`config.mk`:
```
export PLATFORM = asap7
export DESIGN_NAME = tia_write_strobe_sequencer
export DESIGN_NICKNAME = d
export VERILOG_FILES = /design/src/rtl/tia_write_strobe_sequencer.sv
export SDC_FILE = /design/constraint.sdc
export NUM_CORES = 1
export LEC_CHECK = 0
export ABC_AREA = 1
export BUFFER_PORTS_ARGS = -buffer_cell BUFx2_ASAP7_75t_R
export CORE_ASPECT_RATIO = 1.2
export CORE_MARGIN = 1.5
export CORE_UTILIZATION = 40
export CORNER = BC
export DETAILED_ROUTE_END_ITERATION = 8
export GPL_TIMING_DRIVEN = 0
export PLACE_DENSITY = 0.72
export SYNTH_ARGS = -nofsm -noshare
export SYNTH_HDL_FRONTEND = slang
export SYNTH_SLANG_ARGS = --single-unit
```
`constraint.sdc`:
```
# times in ps, capacitances in fF
create_clock -name clk -period 190 [get_ports clk]
set_input_delay 28.5 -clock clk [delete_from_list [all_inputs] [get_ports clk]]
set_output_delay 28.5 -clock clk [all_outputs]
set_load 1 [all_outputs]
```
`src/rtl/tia_write_strobe_sequencer.sv`:
```
// tia_write_strobe_sequencer: clocked TIA write decoder producing one-hot register strobes
// Ports: clk/reset_bar clock and async active-low reset; a, d_in, w_bar, cs CPU write cycle;
// bad_clr clears bad_addr; strobe/strobe_any one-cycle register strobe; d_out latched write data;
// bad_addr sticky unimplemented-address flag; wr_count accepted valid writes modulo 256.
module tia_write_strobe_sequencer #(
  parameter int ADDR_WIDTH = 6,
  parameter int DATA_WIDTH = 8,
  parameter int NUM_REGS = 45,
  parameter logic [ADDR_WIDTH-1:0] ADDR_MASK = '1,
  parameter int PIPE = 0
) (
  input  logic                  clk,
  input  logic                  reset_bar,
  input  logic [ADDR_WIDTH-1:0] a,
  input  logic [DATA_WIDTH-1:0] d_in,
  input  logic                  w_bar,
  input  logic                  cs,
  input  logic                  bad_clr,
  output logic [NUM_REGS-1:0]   strobe,
  output logic [DATA_WIDTH-1:0] d_out,
  output logic                  strobe_any,
  output logic                  bad_addr,
  output logic [7:0]            wr_count
);
  typedef enum logic {IDLE, HOLD} state_t;
  state_t state;
  logic wreq, accept, hit, fire, s1_any;
  logic [ADDR_WIDTH-1:0] ea;
  logic [NUM_REGS-1:0] dec, s1_stb, fire_stb;
  logic [DATA_WIDTH-1:0] s1_data, fire_data;
  // fire selects the edge that raises strobe: the accepting edge, or one later through the s1 stage
  always_comb begin
    wreq = cs & ~w_bar;
    ea = a & ADDR_MASK;
    hit = 32'(ea) < NUM_REGS;
    accept = state == IDLE && wreq;
    dec = hit ? NUM_REGS'(1) << ea : '0;
    fire = PIPE != 0 ? s1_any : accept & hit;
    fire_stb = PIPE != 0 ? s1_stb : dec;
    fire_data = PIPE != 0 ? s1_data : d_in;
  end
  always_ff @(posedge clk or negedge reset_bar)
    if (!reset_bar) begin
      state <= IDLE;
      s1_stb <= '0;
      s1_any <= 1'b0;
      s1_data <= '0;
      strobe <= '0;
      strobe_any <= 1'b0;
      d_out <= '0;
      wr_count <= '0;
      bad_addr <= 1'b0;
    end else begin
      state <= wreq ? HOLD : IDLE;
      s1_stb <= accept ? dec : '0;
      s1_any <= accept & hit;
      s1_data <= accept ? d_in : s1_data;
      strobe <= fire ? fire_stb : '0;
      strobe_any <= fire;
      d_out <= fire ? fire_data : d_out;
      wr_count <= wr_count + 8'(fire);
      // a new bad write outranks a simultaneous clear
      bad_addr <= (accept & ~hit) | (bad_addr & ~bad_clr);
    end
endmodule

```
; ---- After elaboration in Yosys (flattened, before gate mapping)
; Index checks and enable logic that the tools add are counted.
[classes]
muxes = 3
shifts = 1
magnitude_cmp = 1
bitwise_logic = 9
n_addsub = 1
n_reduce_logical = 1
[ops]
columns = op, n
row1 = $mux 45, 2
row2 = $shl 1x6->45 const A, 1
row3 = $add 8x1->8, 1
row4 = $lt 6x6->1 const B, 1
row5 = $and 1x1->1, 4
row6 = $not 1->1, 4
row7 = $logic_and 1x1->1, 1
row8 = $mux 1, 1
row9 = $or 1x1->1, 1
[word_totals]
wordCells = 22
inputBits = 19
out_inout_bits = 63
reg_bits = 64

; ---- Logic depth before layout (Yosys ltp)
; Gate-level depths: netlist of run 1.
[logic_depth]
depth_word = 5
mapped_depth = 9
ltp_nobuf = 8

; ---- Worst setup path after synthesis of run 1
; No wires, ideal clock.
[synth_timing]
kind = input port to flip-flop
start = input port a[2]
end = register wr_count[2]
t_arrival_ps = 134.5
n_path_buf = 1
setup_slack_ps = 40.8
t_required_ps = 175.3
cell_stages = 7
setup_time_ps = 14.7
cell_sequence = BUFx6f > NAND2x2 > OAI21x1 > AOI21x1 > NAND2x1 > NOR2x1 > XOR2x2
[synth_via]
elab_chain_len = 3
[synth_rtl]
columns = item, line_no
row1 = "start, declared", 14  ; input logic [ADDR_WIDTH-1:0] a,
row2 = $lt 6x6->1, 35  ; hit = 32'(ea) < NUM_REGS;
row3 = $and 1x1->1, 38  ; fire = PIPE != 0 ? s1_any : accept & hit;
row4 = $add 8x1->8, 61  ; wr_count <= wr_count + 8'(fire);
row5 = "end signal, assigned", 61
row6 = "end, declared", 23  ; output logic [7:0] wr_count
; Every way passes these cells.
; A chain may end at the register's enable or synchronous reset.

; ---- Final worst setup path of run 1
[layout_timing]
start = register wr_count[5]
end = output port wr_count[5]
; No word-level cell between the ends.

==> results of run 1 <==
cell type report:
type / instances / share of cell area
clock buffer: 13 / 0.0289
sequential: 64 / 0.446
timing repair buffer: 91 / 0.122
inverter: 77 / 0.0635
buffer: 9 / 0.0204
clock inverter: 2 / 0.00268
tie: 64 / 0.0514
tap: 80 / 0.0429
multi-input combinational: 109 / 0.222
cell families after synthesis:
family,count (synthesis)
and+or+nand+nor,90
buffers and inverters,86
DFF,64
AOI/OAI and AO/OA,14
xor gates and xnor gates,5
other,1
final timing paths:
path | start | end | slack, ps | cells past startpoint
min in group asynchronous | reset_bar | wr_count[2] | 15 | 1
worst max register to register | state | wr_count[4] | 33 | 5
worst min register to register | wr_count[5] | wr_count[5] | 46 | 1
worst max-delay path | wr_count[5] | wr_count[5] | 31 | 2
worst min-delay path | a[4] | strobe[15] | 6 | 3
max in group asynchronous | reset_bar | strobe[31] | 124 | 1
worst max-delay path: stages (launching register included):
cell and delay [ps]:
DFFASRHQNx1 53, INVx1 16, BUFx2 17
cells in the final DEF, fill, tap and decap left out, drive strengths merged:
| master | count |
|---|---|
| INV | 79 |
| XOR2 | 5 |
| NOR3 | 1 |
| NAND3 | 1 |
| TIEHI | 64 |
| AND4 | 2 |
| OR3 | 1 |
| AO21 | 8 |
| NOR2 | 63 |
| DFFASRHQN | 64 |
| AO32 | 1 |
| BUF | 113 |
| AND3 | 4 |
| NAND2 | 6 |
| AOI21 | 4 |
| OAI21 | 1 |
| OR4 | 12 |
what timing repair did:
item	4_1_cts	5_1_grt
setup buffers	0	0
hold buffers	12	0
resized for setup	0	0
endpoints found under the hold margin	10	0
layer usage:
layer  GRT usage  share of wire  vias up
M7             0              0        -
M6             0              0        0
M5        0.0279          0.058        0
M4        0.0323           0.13       49
M3         0.109           0.48      174
M2         0.111           0.34     1376
M1             -              -     1008
state kept, by name, indices dropped and copies added (netlist names):
register and cells:
state 1, strobe_any 1, d_out 8, bad_addr 1
wr_count 8, strobe 45
power by group:
| group | internal (W) | total (W) | switching [W] |
|---|---|---|---|
| Sequential | 0.000366 | 0.000391 | 0.0000255 |
| Combinational | 0.0000968 | 0.000220 | 0.000123 |
| Clock | 0.000207 | 0.000378 | 0.000171 |
| Total | 0.000670 | 0.000989 | 0.000320 |
through the flow:
stage	power [W]	util
2_1_floorplan	0.000546	-
3_5_place_dp	0.000617	0.523
6_report	0.000989	0.549
3_3_place_gp	0.000614	0.523
5_1_grt	0.00103	0.549
4_1_cts	0.00100	0.549
==> metrics.txt, run 1 <==
status finished clean; max-slew violation count 0; placed instance area 51.8 sq um; clock transition at the registers of the reported paths 15 ps; Routed Antenna Nets 0; post-synthesis compound-gate area fraction 0.0342; H-Tree Level Count 3; CTS tree done; total core area 99.1 sq um; dpl hpwl 594 um; Hold Vio Cnt, Final 0; share of cells above drive strength 1 0.347; fin worst setup slack 31.2 ps; RSZ-0062 raised after global routing false; fin cells 509; detail-routed net length per standard cell 1.49 um; adder-cell share of the synthesized area 0; Synthesis Warnings 1; Design Area, Final 54.4 sq um; DRT Pass-1 Iters 4; Rel. slew slack 0.308; Leak 22.2 nW; maximum VDD drop 5.71 mV; register area 24.3 sq um; Top FF cell, synth DFFASRHQNx1; main combinational cell family by area after synthesis simple AND/OR/NAND/NOR gates; hold_ws 6.48 ps; WL M2 254 um; Yosys top cell area share 0.592; CTS root buffer BUFx4; sequential share of the synthesized area 0.592; Worst Hold Class input port to flop; Cells after Synth 260; critical path type flop to output pin; Vias 2607; clk sinks 64; final setup violation count 0; top cells by count, synth INVx1, DFFASRHQNx1, NOR2x1; worst-skew pair later-pin latency 45 ps; worst-path maximum fanout 3; Layout Nets 444; global route overflow 0; synthesized-area fraction occupied by and/or/nand/nor cells 0.241; Synth Area per Inst 0.158 sq um; final setup TNS 0 ps; DR WL M3 361 um; Final GP Congestion 0.527; global-route wire length before repair 1.23 mm; ys async rst share 1.00; DP Cell Count 482; vias per cell 5.12; full die area 172 sq um; I/O Buffers 79; Req. time, crit path 162 ps; Final Cycle Share 0.836; largest net degree at the start of global routing 65; Chip Height 14.1 um; Final min period 159 ps; Synth cell types 24; total CTS buffers 9; die width 12.2 um; GRT Total Usage 0.0568; Synth area leader DFFASRHQNx1; most instantiated library cell after synthesis INVx1; CP arrival 130 ps; clk buf depth 2; number of core rows 40; synth top area cells DFFASRHQNx1, NOR2x1, NOR2x2; # IOs 82; CP Launch Type flop; fmax 6300 MHz; Mapped Area 41.0 sq um; area grow syn2layout 32.8%; power per cell area 18200 nW/um^2; Place WS 22.0 ps; DR DRC count 0; final setup skew 2.10 ps; Initial Util 0.413; max-cap violation count 0; M4 WL 98 um; vias in the first global route 2588; post-synthesis sequential element count 64; antenna cells 0; endpoint class of the critical path output pin; First DRT Iteration DRCs 28; XOR/XNOR Fraction of Synth Area 0.0203; final WL 757 um; FILL cells 537; Slew @ Worst Pin 221 ps; area occupied by multi-input gates 12.1 sq um
(Power assumes the default switching activity.)
==> inputs of run 2 (changes only) <==
Clock period 190 ps to 160 ps, I/O delays scaled along.
==> run 2 against run 1 <==
  * Register-to-register slack worse by 30 ps
  * Critical path depth increased by 3
  * First-iteration DRC count grew 39%
  * Combinational power is 25% higher
  * Global-route usage about the same
  * Final area is 0.88% higher
  * Die area stayed put
  * Sequential cell count unchanged
==> metrics.txt, run 2 (synthesized netlist as in run 1, its figures left out) <==
Vias 2630 (+0.88%); endpoint class of the critical path flop; CTS root buffer BUFx4; First DRT Iteration DRCs 39 (+39%); Rel. slew slack 0.302 (-0.00599); vias per cell 5.11 (-0.29%); global route overflow 0 (unchanged); vias in the first global route 2593 (+0.19%); internal power 0.000804 W (+20%); Biggest register strobe; Routed Antenna Nets 0 (unchanged); Comb pwr share 0.233 (+0.011); # IOs 82 (unchanged); fin cells 515 (+1.2%); Leak 22.6 nW (+1.8%); worst-path maximum fanout 4 (+1); fin worst setup slack 3.08 ps (-28.1 ps); sequential power share 0.389 (-0.007); antenna cells 0 (unchanged); GRT Total Usage 0.0569 (+0.0000812); status finished clean; most common cell after layout, fill and taps aside BUFx2; Design Area, Final 54.9 sq um (+0.88%); Worst Hold Class input port to flop; final setup skew 2.12 ps (+0.0207 ps); Final Cycle Share 0.981; FILL cells 537 (unchanged); final setup TNS 0 ps (unchanged); Final GP Congestion 0.527 (unchanged); Place WS -3.49 ps (-25.5 ps); Clock Power Share 0.378 (-0.004); CTS tree done; area grow syn2layout 34.0%; power per cell area 21600 nW/um^2 (+19%); max-cap violation count 0 (unchanged); H-Tree Level Count 3 (unchanged); CP arrival 189 ps (+58 ps); register area 24.3 sq um (unchanged); Chip Height 14.1 um (unchanged); RSZ-0062 raised after global routing true; I/O Buffers 79 (unchanged); Sw Pwr 0.000383 W (+20%); clk sinks 64 (unchanged); area occupied by multi-input gates 12.1 sq um (unchanged); largest net degree at the start of global routing 65 (unchanged); most frequent cells in the layout BUFx2, INVx1, DFFASRHQNx1, TIEHIx1, NOR2x1; total core area 99.1 sq um (unchanged); DR DRC count 0 (unchanged); DRT Pass-1 Iters 4 (unchanged); dpl hpwl 594 um (unchanged); final WL 769 um (+1.6%); Hold Vio Cnt, Final 0 (unchanged); total CTS buffers 9 (unchanged); placed instance area 51.8 sq um (unchanged); CP Launch Type flop; clock transition at the registers of the reported paths 15 ps (about the same); Largest regs strobe: 45 flops, d_out: 8 flops, wr_count: 8 flops; global-route wire length before repair 1.23 mm (+0.16%); sw frac 0.323 (-0.000688); Req. time, crit path 192 ps (+30 ps); share of cells above drive strength 1 0.356 (+0.00900); fmax 6370 MHz; Final min period 157 ps; Slew @ Worst Pin 223 ps (+1.92 ps); number of core rows 40 (unchanged); final setup violation count 0 (unchanged); detail-routed net length per standard cell 1.49 um (+0.40%); clk buf depth 2 (unchanged); post-layout util 0.554 (+0.00485); critical path type flop to flop; DP Cell Count 482 (unchanged); die width 12.2 um (unchanged); Layout Nets 450 (+1.4%); max-slew violation count 0 (unchanged); worst-skew pair later-pin latency 45 ps (about the same); full die area 172 sq um (unchanged); Initial Util 0.413 (unchanged); maximum VDD drop 6.80 mV (+19%); number of flip-flops in the largest register 45 (unchanged)
[run 2: cell count changes in the layout (fill, tap and decap cells not counted), sizes merged]
| cell | delta |
|---|---|
| BUF | +6 |
[run 2: what timing repair did]
action,CTS,global route
gates resized for setup,0,0
endpoints found under the setup margin,0,4
hold buffers,13,2
hold endpoints to repair,10,2
setup buffers,0,3
[run 2: metal layers]
layer	vias up	track usage	routed length, um
M2	1390	0.111	258
M3	173	0.110	371
M1	1020	-	-
M6	0	0	0
M4	47	0.0323	97
M5	0	0.0279	42
M7	-	0	0
[run 2: stage by stage]
stage	power [W]	hold WS, ps
floorplan	0.000648	7.10
global placement	0.000729	34.7
detailed placement	0.000732	35.0
CTS	0.00119	0.777
global route	0.00123	0.112
finish	0.00119	2.88
[run 2: critical path, cell delays in order (launching register included)]
cell and delay, ps:
DFFASRHQNx1 46, NAND2x2 17, AOI21x1 13, NAND2x1 22
NOR2x1 18, XOR2x2 26
[run 2: area by class of cell]
class,count,share of cell area
Buffer,9,0.0202
Clock buffer,13,0.0287
Clock inverter,2,0.00266
Inverter,77,0.0629
Multi-Input combinational cell,109,0.220
Sequential cell,64,0.442
Tap cell,80,0.0425
Tie cell,64,0.0510
Timing Repair Buffer,97,0.130
[run 2: worst paths after layout]
kind,depth (start not counted),slack [ps],startpoint,endpoint
max,5,3,state,wr_count[2]
min,3,3,d_in[4],d_out[4]
max reg2reg,5,3,state,wr_count[2]
min reg2reg,2,49,wr_count[7],wr_count[7]
max in group asynchronous,1,98,reset_bar,strobe[31]
min in group asynchronous,1,11,reset_bar,wr_count[2]
[run 2: power groups by stage]
stage / registers, W / clock network, W / logic (W)
floorplan: 0.000472 / 0 / 0.000176
global placement: 0.000474 / 0 / 0.000255
detailed placement: 0.000475 / 0 / 0.000257
CTS: 0.000465 / 0.000457 / 0.000265
global route: 0.000464 / 0.000478 / 0.000293
finish: 0.000462 / 0.000449 / 0.000276
